`src/rtl/tick_sched.sv`:
```
// tick_sched: programmable prescaler tick shared by NCH countdown timers.
// Ports: clk, rst (async, active-low), wr_*/rd_* register bus, tick_out, irq.
module tick_sched #(
  parameter int NCH          = 4,
  parameter int CW           = 16,
  parameter int PW           = 17,
  parameter int DEF_PRESCALE = 99999
) (
  input  logic        clk,
  input  logic        rst,
  input  logic        wr_en,
  input  logic [3:0]  wr_addr,
  input  logic [31:0] wr_data,
  input  logic [3:0]  rd_addr,
  output logic [31:0] rd_data,
  output logic        tick_out,
  output logic        irq
);

  localparam logic [3:0] A_PRE = 4'h0;
  localparam logic [3:0] A_GLB = 4'h1;
  localparam logic [3:0] A_PND = 4'h2;
  localparam logic [3:0] A_MSK = 4'h3;

  logic [PW-1:0]  prescale;
  logic [PW-1:0]  pcnt;
  logic           gen;
  logic [NCH-1:0] pending;
  logic [NCH-1:0] mask;
  logic [NCH-1:0] cen;
  logic [NCH-1:0] cper;
  logic [CW-1:0]  period [NCH];
  logic [CW-1:0]  count  [NCH];

  logic           wr_pre;
  logic           wr_glb;
  logic           wr_pnd;
  logic           wr_msk;
  logic [NCH-1:0] wr_cfg;
  logic [NCH-1:0] expire;
  logic [NCH-1:0] clr;
  logic           unused_bits;

  assign unused_bits = ^wr_data;

  assign wr_pre = wr_en && (wr_addr == A_PRE);
  assign wr_glb = wr_en && (wr_addr == A_GLB);
  assign wr_pnd = wr_en && (wr_addr == A_PND);
  assign wr_msk = wr_en && (wr_addr == A_MSK);
  assign clr    = wr_pnd ? wr_data[NCH-1:0] : '0;

  // A CFG write overrides tick processing in the same cycle.
  always_comb begin
    wr_cfg = '0;
    expire = '0;
    for (int c = 0; c < NCH; c++) begin
      wr_cfg[c] = wr_en && (wr_addr == 4'(8 + c));
      expire[c] = tick_out && cen[c] && !wr_cfg[c]
                  && (count[c] == '0);
    end
  end

  // Prescaler: any PRESCALE/GLOBAL write restarts the period.
  always_ff @(posedge clk or negedge rst) begin
    if (!rst) begin
      prescale <= PW'(DEF_PRESCALE);
      gen      <= 1'b0;
      pcnt     <= '0;
      tick_out <= 1'b0;
    end else begin
      if (wr_pre) prescale <= wr_data[PW-1:0];
      if (wr_glb) gen <= wr_data[0];
      if (wr_pre || wr_glb) begin
        pcnt     <= '0;
        tick_out <= 1'b0;
      end else if (!gen) begin
        pcnt     <= '0;
        tick_out <= 1'b0;
      end else if (pcnt == prescale) begin
        pcnt     <= '0;
        tick_out <= 1'b1;
      end else begin
        pcnt     <= pcnt + PW'(1);
        tick_out <= 1'b0;
      end
    end
  end

  always_ff @(posedge clk or negedge rst) begin
    if (!rst) begin
      cen  <= '0;
      cper <= '0;
      for (int c = 0; c < NCH; c++) begin
        period[c] <= '0;
        count[c]  <= '0;
      end
    end else begin
      for (int c = 0; c < NCH; c++) begin
        if (wr_cfg[c]) begin
          period[c] <= wr_data[CW-1:0];
          count[c]  <= wr_data[CW-1:0];
          cen[c]    <= wr_data[16];
          cper[c]   <= wr_data[17];
        end else if (tick_out && cen[c]) begin
          if (count[c] == '0) begin
            if (cper[c]) count[c] <= period[c];
            else         cen[c]   <= 1'b0;
          end else begin
            count[c] <= count[c] - CW'(1);
          end
        end
      end
    end
  end

  // New expiries win over a simultaneous W1C.
  always_ff @(posedge clk or negedge rst) begin
    if (!rst) begin
      pending <= '0;
      mask    <= '0;
      irq     <= 1'b0;
    end else begin
      pending <= (pending & ~clr) | expire;
      if (wr_msk) mask <= wr_data[NCH-1:0];
      irq <= |(pending & mask);
    end
  end

  always_comb begin
    rd_data = '0;
    case (rd_addr[3:2])
      2'b00: begin
        case (rd_addr[1:0])
          2'd0:    rd_data[PW-1:0]  = prescale;
          2'd1:    rd_data[0]       = gen;
          2'd2:    rd_data[NCH-1:0] = pending;
          default: rd_data[NCH-1:0] = mask;
        endcase
      end
      2'b10: begin
        for (int c = 0; c < NCH; c++) begin
          if (rd_addr[1:0] == 2'(c)) begin
            rd_data[CW-1:0] = period[c];
            rd_data[16]     = cen[c];
            rd_data[17]     = cper[c];
          end
        end
      end
      2'b11: begin
        for (int c = 0; c < NCH; c++) begin
          if (rd_addr[1:0] == 2'(c)) rd_data[CW-1:0] = count[c];
        end
      end
      default: rd_data = '0;
    endcase
  end

endmodule
```
`config.mk`:
```
export PLATFORM = ihp-sg13g2
export DESIGN_NAME = tick_sched
export DESIGN_NICKNAME = d
export VERILOG_FILES = /design/src/rtl/tick_sched.sv
export SDC_FILE = /design/constraint.sdc
export NUM_CORES = 1
export LEC_CHECK = 0
export BUFFER_PORTS_ARGS = -buffer_cell sg13g2_buf_2
export CAP_MARGIN = 20
export CORE_ASPECT_RATIO = 1.4
export CORE_MARGIN = 20
export CORE_UTILIZATION = 56
export CTS_BUF_LIST = sg13g2_buf_4 sg13g2_buf_8
export DETAILED_ROUTE_END_ITERATION = 7
export HOLD_SLACK_MARGIN = 0.15
export PLACE_DENSITY_LB_ADDON = 0.2
export SLEW_MARGIN = 0
export SYNTH_ARGS = -nofsm -noshare
export SYNTH_HDL_FRONTEND = slang
export SYNTH_SLANG_ARGS = --single-unit
```
`constraint.sdc`:
```
create_clock -name clk -period 1.6 [get_ports clk]
set_input_delay 0.32 -clock clk [delete_from_list [all_inputs] [get_ports clk]]
set_output_delay 0.32 -clock clk [all_outputs]
set_load 0.005 [all_outputs]
```
Yosys cells after proc, flatten, opt, wreduce, memory -nomap -nowiden:

Cells that the tools add are included.

* logic and storage cells: 155
* flip-flop bits (word level): 181

* reduce and logical (&&, ||, !) cells: 49
* equality and inequality tests: 21
* bitwise gates (word level): 4
* multiplexer cells: 53
* add/sub/neg operators: 5

Operators with widths (count)
* two-way mux 16 bit: 20
* two-way mux 18 bit: 4
* zero test 16 bit: 4
* subtractor 16 x 1 -> 16 bit (second input constant): 4
* two-way mux 17 bit: 3
* case mux 16 bit (3 select lines): 1
* logical AND 1 bit: 20
* two-way mux 1 bit: 20
* adder 17 x 1 -> 17 bit (second input constant): 1
* == test 17 bit: 1
* == test 4 bit (second input constant): 4
* nonzero test 2 bit: 8
* two-way mux 13 bit: 1
* inequality test 3 bit (second input constant): 4
* AND reduction 3 bit: 4
* case mux 3 bit (3 select lines): 1
* bitwise AND 4 bit: 2
* == test 2 bit (second input constant): 4
* == test 4 x 2 -> 1 bit (second input constant): 2
* inequality test 2 x 1 -> 1 bit (second input constant): 4
* AND reduction 2 bit: 4
* == test 4 x 1 -> 1 bit (second input constant): 1
* zero test 1 bit: 4
* zero test 2 bit: 2
* 9 further kinds: 9

Logic depth before layout (Yosys ltp):

Gate-level depths: netlist (run 1).

* depth in word-level cells: 6
* depth in mapped cells: 10
* depth with buffers taken out: 6

Worst setup path after synthesis (run 1):

No wires, ideal clock.

* path type: input -> output
* from: input port rd_addr[1]
* to: output port rd_data[2]
* slack: -57 ps
* cell stages on the path: 6
* path buffers: 3
* data arrival time: 1337 ps
* cells stage by stage: buf_1 -> buf_2 -> buf_1 -> mux4_1 -> mux2_1 -> a21o_1

* longest elaborated chain between the ends: 6
* elaborated cells on any way between the ends: 14
* classes of those cells: 3 x eq/ne; 10 x mux; 1 x reduce/logical

RTL lines
* from (decl): line 14 `input logic [3:0] rd_addr,`
* zero test 2 bit: line 133, 142, 151
* two-way mux 16 bit or two-way mux 18 bit (tied branches) (4 in series): line 151, 142
* case mux 16 bit (3 select lines) (*): line 131 `case (rd_addr[3:2])`
* to (decl): line 15 `output logic [31:0] rd_data,`

Mark *: on every way between the ends. The rest lies on a longest branch, timed or not.

Worst setup path in the final report (run 1):

* from: input port rd_addr[0]
* to: output port rd_data[5]

The elaborated chain is that of the path after synthesis.

==> summary.txt, run 1 <==
Synthesis
  – Yosys warning count: 1
  – Register area share after synthesis: 46.0%
  – Post-Syn Area: 19,300 sq um
  – Synthesized-area fraction occupied by and/or/nand/nor cells: 17.2%
  – XOR/XNOR Fraction of Synth Area: 3.46%
  – Synth Instances: 1,153
  – Yosys reg bits: 181
  – Post-synthesis cell type count: 36
  – Primary FF master, synth: dfrbpq_1
  – Compound-Gate Fraction of Synth Area: 13.6%
  – Syn Area/Cell: 16.7 sq um
  – Post-synthesis mux area share: 12.8%
  – Main combinational cell family by area after synthesis: simple AND/OR/NAND/NOR gates

Pwr
  – Pleak: 865 nW
  – Worst IR Drop VDD: 9220 uV
  – Pwr/cell area: 616 nW/um^2

Clock network
  – Clock root buffer: buf_8
  – CTS max path bufs: 3
  – CTS tree: built
  – CTS Buf Count: 49
  – Clock sinks: 181
  – Hold-fix buffers at CTS: 0
  – # H-tree levels: 5
  – Skew-Pair Late Insertion Delay: 0.31 ns
  – Clk pin slew, worst setup/hold paths: 0.03 ns

Worst setup path
  – CP Data Arrival Time: 1.24 ns
  – Critical path peak fanout: 6
  – Crit end category: primary output
  – Critical path class: input pin to primary output
  – Element type at the critical path start: input pin
  – CP required: 1.28 ns

Outcome
  – Run status: complete, but fails checks
  – Failing checks: max-fanout violations

Min path
  – Worst hold path class: input pin to flip-flop

STA
  – Worst-margin pin slew: 0.313 ns
  – Final setup vio count: 0
  – Final period util: 97.6%
  – Final setup margin: 0.0382 ns
  – Max-fanout violation count: 1
  – Slew HR: 87.5%
  – Max Clk Rate: 0.640 GHz
  – Final min period: 1.56 ns
  – Setup repair after global routing missed its margin: yes
  – Slew Limit Fails: 0
  – Final setup skew: 0.00617 ns
  – Minimum hold slack: 0.218 ns
  – Final Hold Fails: 0

Layout
  – Ant diodes: 0
  – Most common cell after layout, fill and taps aside: dfrbpq_1
  – NumNets Final: 1,399
  – Final Util: 65.4%
  – Most frequent cells in the layout: dfrbpq_1 (177), buf_1 (142), o21ai_1 (140)
  – Fin area: 22,100 sq um
  – Area grow syn2layout: 14.4%
  – Fraction of layout cells with a size suffix above 1: 13.8%

Floorplanning
  – Die W: 197 um
  – Core area: 33,700 sq um
  – # rows: 57
  – DIE AREA: 51,100 sq um
  – Tap Cells: 0
  – Die height: 260 um
  – # IOs: 77
  – Initial Util: 57.2%

Placed design
  – Area after DPL: 20,700 sq um
  – GP Congestion: 0.506
  – Place WS: -0.0574 ns
  – Number of port buffers: 48
  – Post-DP HPWL: 38,100 um

Detailed routing
  – Vias: 9,561
  – Metal3 wire length: 19,100 um
  – 1st-iter DRT viols: 721
  – DRC viols: 0
  – DRT Pass-1 Iters: 5
  – Vias per cell: 7.00
  – Post-Route WL: 47,600 um
  – Routed Metal2 length: 24,500 um
  – Metal4 wire length: 3920 um
  – WL/cell: 34.9 um
  – Antenna viol nets, final: 0

Global routing
  – Grt total ovfl: 0
  – Largest net degree at the start of global routing: 17
  – Total GRT Usage: 12.2%
  – Initial antenna violation count: 0
  – First-pass GRT wire length: 69,900 um
  – Vias in the first global route: 9,039

Flow run
  – Maxcap violations: 0
[flip-flops by register name, indices dropped and copies added (netlist names), 4 cells and up]
name and cells:
period 64, count 64, pending 4, cen 4, pcnt 17, mask 4, cper 4, prescale 17
[cell families after synthesis]
family          count (synthesis)
flops                         181
compound gates                266
other cells                     1
simple gates                  374
xor+xnor                       46
mux                            97
buf+inv                       188
[power by group]
group	internal (mW)	total (mW)	switching (mW)
clock	2.26	3.62	1.36
combinational	1.03	2.09	1.06
sequential	7.24	7.87	0.625
total	10.5	13.6	3.05
[through the flow]
| stage | cells | total power [mW] | setup TNS (ns) |
|---|---|---|---|
| finish | 1365 | 13.6 | 0 |
| global placement | 1301 | 9.83 | -0.0662 |
| floorplan | 1166 | 9.04 | 0 |
| detailed placement | 1301 | 9.89 | -0.0964 |
| CTS | 1359 | 13.5 | 0 |
| global route | 1365 | 14.0 | -0.0338 |
[layout make-up]
| type | instances | area (sq um) |
|---|---|---|
| clock inverters | 11 | 59.9 |
| fillers | 1677 | 11700 |
| repair buffers | 260 | 2410 |
| inverters | 67 | 365 |
| clock buffers | 49 | 1160 |
| multi-input cells | 783 | 9090 |
| flip-flops and latches | 181 | 8870 |
| tie cells | 14 | 102 |
[cells in the mapped netlist, types with 26 or more instances]
cell type | count | area [sq um]
a21oi_1 | 56 | 508
a22oi_1 | 38 | 412
buf_1 | 98 | 711
dfrbpq_1 | 181 | 8870
inv_1 | 67 | 365
mux2_1 | 62 | 1120
mux4_1 | 35 | 1330
nand2_1 | 132 | 958
nand3_1 | 29 | 263
nor2_1 | 55 | 399
nor3_1 | 28 | 254
o21ai_1 | 140 | 1270
xnor2_1 | 26 | 377
[repair_timing]
item	in CTS	in global routing
pin swaps	1	6
setup buffers	0	6
gates resized for setup	3	28
endpoints found under the setup margin	6	35
endpoints found under the hold margin	0	0
[per-layer routing]
layer	vias to the layer above	track usage (%)	part of all wire, %
Metal1	4610	-	-
Metal5	-	0	0
Metal4	0	1.21	8.2
Metal3	458	17.2	40
Metal2	4493	32.0	52
[worst max-delay path, stage by stage]
cell     delay (ns)
buf_2          0.13
buf_1          0.16
mux4_1         0.17
mux2_1         0.17
a22oi_1        0.15
inv_1          0.06
buf_2          0.08
[final timing paths]
check                       startpoint         end  slack, ns  cells past startpoint
max                         rd_addr[0]  rd_data[5]       0.04                      7
min                        wr_data[17]     cper[3]       0.22                      3
max reg2reg                  count[43]   count[46]       0.05                      6
min reg2reg                    mask[1]     mask[1]       0.30                      2
max in group asynchronous          rst   count[36]       0.79                      3
min in group asynchronous          rst  period[22]       0.42                      2
No activity file was read; power rests on OpenSTA's default activity.
==> run 2, diff against run 1 <==
--- a/config.mk
+++ b/config.mk
@@ -13,7 +13,7 @@
 export CTS_BUF_LIST = sg13g2_buf_4 sg13g2_buf_8
 export DETAILED_ROUTE_END_ITERATION = 7
 export HOLD_SLACK_MARGIN = 0.15
-export PLACE_DENSITY_LB_ADDON = 0.2
+export PLACE_DENSITY = 0.9
 export SLEW_MARGIN = 0
 export SYNTH_ARGS = -nofsm -noshare
 export SYNTH_HDL_FRONTEND = slang
==> run 2 against run 1 <==
Effect of this change:
- the run still ends with max-fanout violations unresolved
- wire length increased by 15%
- clock power rose by 1%
- cell area fell by 0.30%
- flip-flop and latch count is the same
- first-iteration DRC count up 90%
- hold slack better by 0.0024 ns
- utilization fell by 0.20 points
- combinational power rose by 6%
- non-clock buffer count shrank 4
==> summary.txt, run 2 (synthesis gave the netlist of run 1 again) <==
Outcome
  – Run status: complete, but fails checks (unchanged)
  – Failing checks: max-fanout violations (unchanged)

Clock network
  – Clock root buffer: buf_8 (unchanged)
  – Clk pin slew, worst setup/hold paths: 0.03 ns (about the same)
  – CTS Buf Count: 49 (unchanged)
  – Clock sinks: 181 (unchanged)
  – # H-tree levels: 5 (unchanged)
  – Skew-Pair Late Insertion Delay: 0.31 ns (about the same)
  – Hold-fix buffers at CTS: 0 (unchanged)
  – CTS tree: built (unchanged)
  – CTS max path bufs: 3 (unchanged)

STA
  – Slew HR: 85.9% (was 87.5%)
  – Final Hold Fails: 0 (unchanged)
  – Max-fanout violation count: 1 (unchanged)
  – Slew Limit Fails: 0 (unchanged)
  – Final setup skew: 0.00875 ns (was 0.00617 ns)
  – Final setup vio count: 0 (unchanged)
  – Worst-margin pin slew: 0.354 ns (was 0.313 ns)
  – Minimum hold slack: 0.220 ns (was 0.218 ns)
  – Final period util: 99.9% (was 97.6%)
  – Final min period: 1.60 ns (was 1.56 ns)
  – Max Clk Rate: 0.625 GHz (was 0.640 GHz)

Placed design
  – Post-DP HPWL: 39,100 um (was 38,100 um)
  – GP Congestion: 0.516 (was 0.506)
  – Area after DPL: 20,600 sq um (was 20,700 sq um)
  – Placed Cells: 1,289 (was 1,301)
  – Number of port buffers: 48 (unchanged)

Global routing
  – Initial antenna violation count: 0 (unchanged)
  – Grt total ovfl: 0 (unchanged)
  – First-pass GRT wire length: 77,500 um (was 69,900 um)
  – Total GRT Usage: 13.4% (was 12.2%)
  – Vias in the first global route: 9,680 (was 9,039)
  – Largest net degree at the start of global routing: 17 (unchanged)

Min path
  – Worst hold path class: input pin to flip-flop (unchanged)
  – Hold depth: 2 (was 3)

Layout
  – Final Non-Filler Cells: 1,361 (was 1,365)
  – Ant diodes: 0 (unchanged)
  – Most common cell after layout, fill and taps aside: dfrbpq_1 (unchanged)
  – Most frequent cells in the layout: dfrbpq_1 (181), buf_1 (145), o21ai_1 (140) (was dfrbpq_1 (177), buf_1 (142), o21ai_1 (140))
  – Fin area: 22,000 sq um (was 22,100 sq um)
  – Largest regs: count (64), period (64) (unchanged)
  – Fraction of layout cells with a size suffix above 1: 12.9% (was 13.8%)
  – Final Util: 65.2% (was 65.4%)
  – Filler cell count: 1,429 (was 1,677)
  – Area grow syn2layout: 14.1% (was 14.4%)
  – NumNets Final: 1,395 (was 1,399)

Worst setup path
  – Element type at the critical path start: flip-flop (was input pin)
  – CP required: 1.77 ns (was 1.28 ns)
  – CP Data Arrival Time: 1.77 ns (was 1.24 ns)
  – Crit end category: flip-flop (was primary output)
  – Critical path class: flip-flop to flip-flop (was input pin to primary output)
  – R2r worst-path depth: 8 (was 6)
  – Critical path peak fanout: 6 (unchanged)

Detailed routing
  – Vias: 10,957 (was 9,561)
  – Vias per cell: 8.05 (was 7.00)
  – DRC viols: 0 (unchanged)
  – Antenna viol nets, final: 0 (unchanged)
  – WL/cell: 40.1 um (was 34.9 um)
  – Post-Route WL: 54,600 um (was 47,600 um)
  – Routed Metal2 length: 24,400 um (was 24,500 um)
  – 1st-iter DRT viols: 1,373 (was 721)
  – DRT Pass-1 Iters: 5 (unchanged)
  – Metal4 wire length: 10,600 um (was 3920 um)
  – Metal3 wire length: 19,400 um (was 19,100 um)

Floorplanning
  – Die W: 197 um (unchanged)
  – Initial Util: 57.2% (unchanged)
  – # rows: 57 (unchanged)
  – DIE AREA: 51,100 sq um (unchanged)
  – Die height: 260 um (unchanged)
  – Core area: 33,700 sq um (unchanged)
  – Tap Cells: 0 (unchanged)
  – # IOs: 77 (unchanged)

Pwr
  – Worst IR Drop VDD: 11,700 uV (was 9220 uV)
  – Tot Pwr: 13.8 mW (was 13.6 mW)
  – Pleak: 917 nW (was 865 nW)
  – Pwr/cell area: 628 nW/um^2 (was 616 nW/um^2)

Flow run
  – Maxcap violations: 0 (unchanged)
==> run 2: cell types whose count changed in the layout (fill, tap and decap cells not counted), moves of 2 or more <==
| cell | previous run | this run |
|---|---|---|
| buf_1 | 142 | 145 |
| buf_16 | 2 | 0 |
| buf_2 | 94 | 84 |
| buf_8 | 62 | 66 |
| dfrbpq_1 | 177 | 181 |
| dfrbpq_2 | 4 | 0 |
==> run 2: area by class of cell <==
class                           count  area [sq um]  area share [%]
Clock buffer                       49          1160            5.25
Clock inverter                     11          59.9           0.272
Inverter                           67           365            1.66
Multi-Input combinational cell    783          9080            41.3
Sequential cell                   181          8870            40.3
Tie cell                           14           102           0.462
Timing Repair Buffer              256          2360            10.7
==> run 2: timing repair <==
item	in CTS	in global routing
pin swaps	3	4
setup endpoints to repair	14	39
setup buffers	6	7
resized for setup	1	14
endpoints found under the hold margin	0	0
==> run 2: routing by layer <==
| layer | GRT usage, % | vias to the layer above | share of wire (%) |
|---|---|---|---|
| Metal1 | - | 4598 | - |
| Metal2 | 36.5 | 5103 | 45 |
| Metal3 | 16.4 | 1202 | 35 |
| Metal4 | 3.47 | 54 | 19 |
| Metal5 | 0.0136 | - | 0.40 |
==> run 2: power by group <==
group / switching (mW) / internal, mW / total, mW
sequential: 0.683 / 7.24 / 7.92
clock: 1.40 / 2.26 / 3.67
combinational: 1.20 / 1.02 / 2.22
==> run 2: per-stage QoR <==
stage / worst slack (ns) / setup TNS (ns)
finish: 0.00103 / 0
global route: -0.0282 / -0.0980
CTS: 0.0144 / 0
detailed placement: -0.0255 / -0.0304
global placement: 0.0322 / 0
floorplan: 0.0154 / 0
==> run 2: critical path, cell delays in order, from the launching register on <==
cell,delay (ns)
dfrbpq_1,0.22
nor4_2,0.26
nand3_1,0.12
buf_2,0.12
or2_1,0.16
buf_1,0.20
o21ai_1,0.20
a22oi_1,0.12
o21ai_1,0.06
==> run 2: worst paths after layout <==
kind | from | to | slack (ns)
max | count[35] | count[46] | 0.001
min | wr_data[0] | prescale[0] | 0.22
max reg2reg | count[35] | count[46] | 0.001
min reg2reg | gen | gen | 0.31
max in group asynchronous | rst | period[28] | 0.73
min in group asynchronous | rst | prescale[5] | 0.40
==> run 3, diff against run 2 <==
--- a/config.mk
+++ b/config.mk
@@ -5,15 +5,16 @@
 export SDC_FILE = /design/constraint.sdc
 export NUM_CORES = 1
 export LEC_CHECK = 0
-export BUFFER_PORTS_ARGS = -buffer_cell sg13g2_buf_2
 export CAP_MARGIN = 20
 export CORE_ASPECT_RATIO = 1.4
 export CORE_MARGIN = 20
-export CORE_UTILIZATION = 56
+export CORE_UTILIZATION = 57
 export CTS_BUF_LIST = sg13g2_buf_4 sg13g2_buf_8
 export DETAILED_ROUTE_END_ITERATION = 7
+export DONT_BUFFER_PORTS = 1
+export GPL_TIMING_DRIVEN = 0
 export HOLD_SLACK_MARGIN = 0.15
-export PLACE_DENSITY = 0.9
+export PLACE_DENSITY = 0.88
 export SLEW_MARGIN = 0
 export SYNTH_ARGS = -nofsm -noshare
 export SYNTH_HDL_FRONTEND = slang
==> run 3 against run 2 <==
Effect of this change:
- the run ends with max-fanout violations, negative setup slack unresolved
- power increased by 1.3%
- clock power rose by 1%
- cell area down 0.21%
- combinational power barely moved
- flip-flop and latch count is the same
- hold slack lost 0.065 ns
- sequential power grew 2%
- largest cell class unchanged
- largest power group unchanged
- highest routed layer unchanged
==> summary.txt, run 3 (synthesis gave the netlist of run 1 again) <==
Outcome
  – Run status: complete, but fails checks (unchanged)
  – Failing checks: max-fanout violations, negative setup slack (was max-fanout violations)

Worst setup path
  – Critical path class: input pin to flip-flop (was flip-flop to flip-flop)
  – Worst R2R End: count[11] (was count[46])
  – Critical path peak fanout: 8 (was 6)
  – CP required: 1.78 ns (was 1.77 ns)
  – Reg2Reg Setup Slack: -0.02 ns (was 0.001 ns)
  – CP Data Arrival Time: 1.89 ns (was 1.77 ns)
  – CP max stage delay: 0.24 ns (was 0.26 ns)
  – Slowest cell on the critical path: buf_1 (was nor4_2)
  – Worst r2r src: count[2] (was count[35])
  – CP cell instances: nor2b_1, nand4_1, buf_1, buf_1, nand2_2, buf_1, buf_2, nor2_1, a22oi_1, o21ai_1 (was nor4_2, nand3_1, buf_2, or2_1, buf_1, o21ai_1, a22oi_1, o21ai_1)
  – CP top delay family: buffers and inverters (was simple AND/OR/NAND/NOR gates)
  – Crit path top cell by count: buf_1 (was o21ai_1)
  – Crit end category: flip-flop (unchanged)
  – R2r worst-path depth: 10 (was 8)
  – Element type at the critical path start: input pin (was flip-flop)
  – Worst path bufs/invs: 4 (was 2)

Global routing
  – First-pass GRT wire length: 81,400 um (was 77,500 um)
  – Total GRT Usage: 14.9% (was 13.4%)
  – Grt total ovfl: 0 (unchanged)
  – Vias in the first global route: 9,672 (was 9,680)
  – Largest net degree at the start of global routing: 182 (was 17)
  – Initial antenna violation count: 0 (unchanged)

STA
  – Max-fanout violation count: 1 (unchanged)
  – Final Hold Fails: 0 (unchanged)
  – Max Clk Rate: 0.585 GHz (was 0.625 GHz)
  – Slew HR: 82.5% (was 85.9%)
  – Minimum hold slack: 0.156 ns (was 0.220 ns)
  – Worst-margin pin slew: 0.438 ns (was 0.354 ns)
  – Final setup skew: 0.0112 ns (was 0.00875 ns)
  – Setup repair after global routing missed its margin: yes
  – Final setup margin: -0.111 ns (was 0.00103 ns)
  – Final min period: 1.71 ns (was 1.60 ns)
  – Final period util: 107% (was 99.9%)
  – Slew Limit Fails: 0 (unchanged)
  – Final setup vio count: 20 (was 0)

Pwr
  – Worst IR Drop VDD: 4260 uV (was 11,700 uV)
  – Pwr/cell area: 637 nW/um^2 (was 628 nW/um^2)
  – Pleak: 868 nW (was 917 nW)
  – Tot Pwr: 14.0 mW (was 13.8 mW)

Detailed routing
  – WL/cell: 46.6 um (was 40.1 um)
  – DRC viols: 0 (unchanged)
  – Vias: 11,206 (was 10,957)
  – Antenna viol nets, final: 0 (unchanged)
  – DRT Pass-1 Iters: 7 (was 5)
  – Post-Route WL: 61,100 um (was 54,600 um)
  – Vias per cell: 8.55 (was 8.05)
  – 1st-iter DRT viols: 1,665 (was 1,373)

Layout
  – Most common cell after layout, fill and taps aside: dfrbpq_1 (unchanged)
  – NumNets Final: 1,345 (was 1,395)
  – Largest regs: count (64), period (64) (unchanged)
  – Fraction of layout cells with a size suffix above 1: 13.0% (was 12.9%)
  – Filler cell count: 1,347 (was 1,429)
  – Final Non-Filler Cells: 1,311 (was 1,361)
  – Ant diodes: 0 (unchanged)
  – Area grow syn2layout: 13.9% (was 14.1%)
  – Most frequent cells in the layout: dfrbpq_1 (166), o21ai_1 (140), nand2_1 (131) (was dfrbpq_1 (181), buf_1 (145), o21ai_1 (140))

Floorplanning
  – DIE AREA: 50,300 sq um (was 51,100 sq um)
  – Die height: 258 um (was 260 um)
  – Tap Cells: 0 (unchanged)
  – # IOs: 77 (unchanged)
  – Die W: 195 um (was 197 um)
  – # rows: 56 (was 57)
  – Initial Util: 58.7% (was 57.2%)
  – Core area: 32,800 sq um (was 33,700 sq um)

Placed design
  – Placed Cells: 1,220 (was 1,289)
  – Post-DP HPWL: 38,600 um (was 39,100 um)
  – GP Congestion: 0.609 (was 0.516)
  – Number of port buffers: 0 (was 48)

Clock network
  – Clock sinks: 181 (unchanged)
  – CTS Buf Count: 49 (unchanged)
  – CTS max path bufs: 3 (unchanged)
  – # H-tree levels: 5 (unchanged)
  – CTS tree: built (unchanged)
  – Clock root buffer: buf_8 (unchanged)
  – Clk pin slew, worst setup/hold paths: 0.03 ns (about the same)
  – Skew-Pair Late Insertion Delay: 0.31 ns (about the same)

Flow run
  – Maxcap violations: 0 (unchanged)

Min path
  – Worst hold path class: input pin to asynchronous set/reset pin (was input pin to flip-flop)
-- run 3: changes by cell type in the layout (fill, tap and decap cells not counted), moves of 11 or more --
| cell | previous run | this run |
|---|---|---|
| buf_2 | 84 | 34 |
| dfrbpq_1 | 181 | 166 |
| dfrbpq_2 | 0 | 15 |
| buf_4 | 10 | 21 |
| buf_1 | 145 | 119 |
| dlygate4sd3_1 | 0 | 14 |
-- run 3: worst max path at each step --
stage	slack (ns)	to	depth (start not counted)	from
global route	-0.09	count[36]	10	wr_addr[3]
floorplan	0.02	rd_data[13]	6	rd_addr[1]
finish	-0.11	count[36]	10	wr_addr[3]
CTS	0.003	count[11]	11	count[4]
detailed placement	-0.74	period[31]	11	wr_en
global placement	-0.31	period[12]	6	wr_en
-- run 3: what timing repair did --
item,CTS,global route
resized for setup,79,46
endpoints found under the setup margin,103,96
pin swaps,7,21
setup buffers,8,20
hold buffers,11,3
endpoints found under the hold margin,19,3
-- run 3: worst reg2reg max path, delay by kind of cell, from the launching register on --
kind | cells | stage delay [ns]
compound gates | 3 | 0.31
buf+inv | 4 | 0.46
flops | 1 | 0.22
simple gates | 3 | 0.50
-- run 3: power by group --
group / switching [mW] / internal [mW]
clock network: 1.45 / 2.27
logic: 1.18 / 1.02
registers: 0.813 / 7.26
total: 3.45 / 10.5
-- run 3: final cells by class --
type,count,area [sq um],area share (%)
sequential,181,8890,40.5
multi-input combinational,783,9200,41.9
inverter,67,367,1.67
tie,14,102,0.463
buffer,110,980,4.46
clock buffer,49,1160,5.27
clock inverter,11,59.9,0.273
timing repair buffer,96,1190,5.44
-- run 3: through the flow --
step / setup slack, ns / area (sq um) / setup TNS, ns / utilization (%)
2_1_floorplan: 0.0154 / 19400 / 0 / -
3_3_place_gp: -0.314 / 19400 / -14.79 / 59.0
3_5_place_dp: -0.735 / 19800 / -46.60 / 60.2
4_1_cts: 0.00284 / 21600 / 0 / 65.7
5_1_grt: -0.0867 / 21900 / -0.959 / 66.9
6_report: -0.111 / 21900 / -0.758 / 66.9
-- run 3: routing by layer --
metal   share of wire (%)  global-route usage, %  wire, um
Metal2                 39                   35.6     24000
Metal3                 35                   18.6     21700
Metal4                 23                   8.40     14300
Metal5                1.8                 0.0758      1130
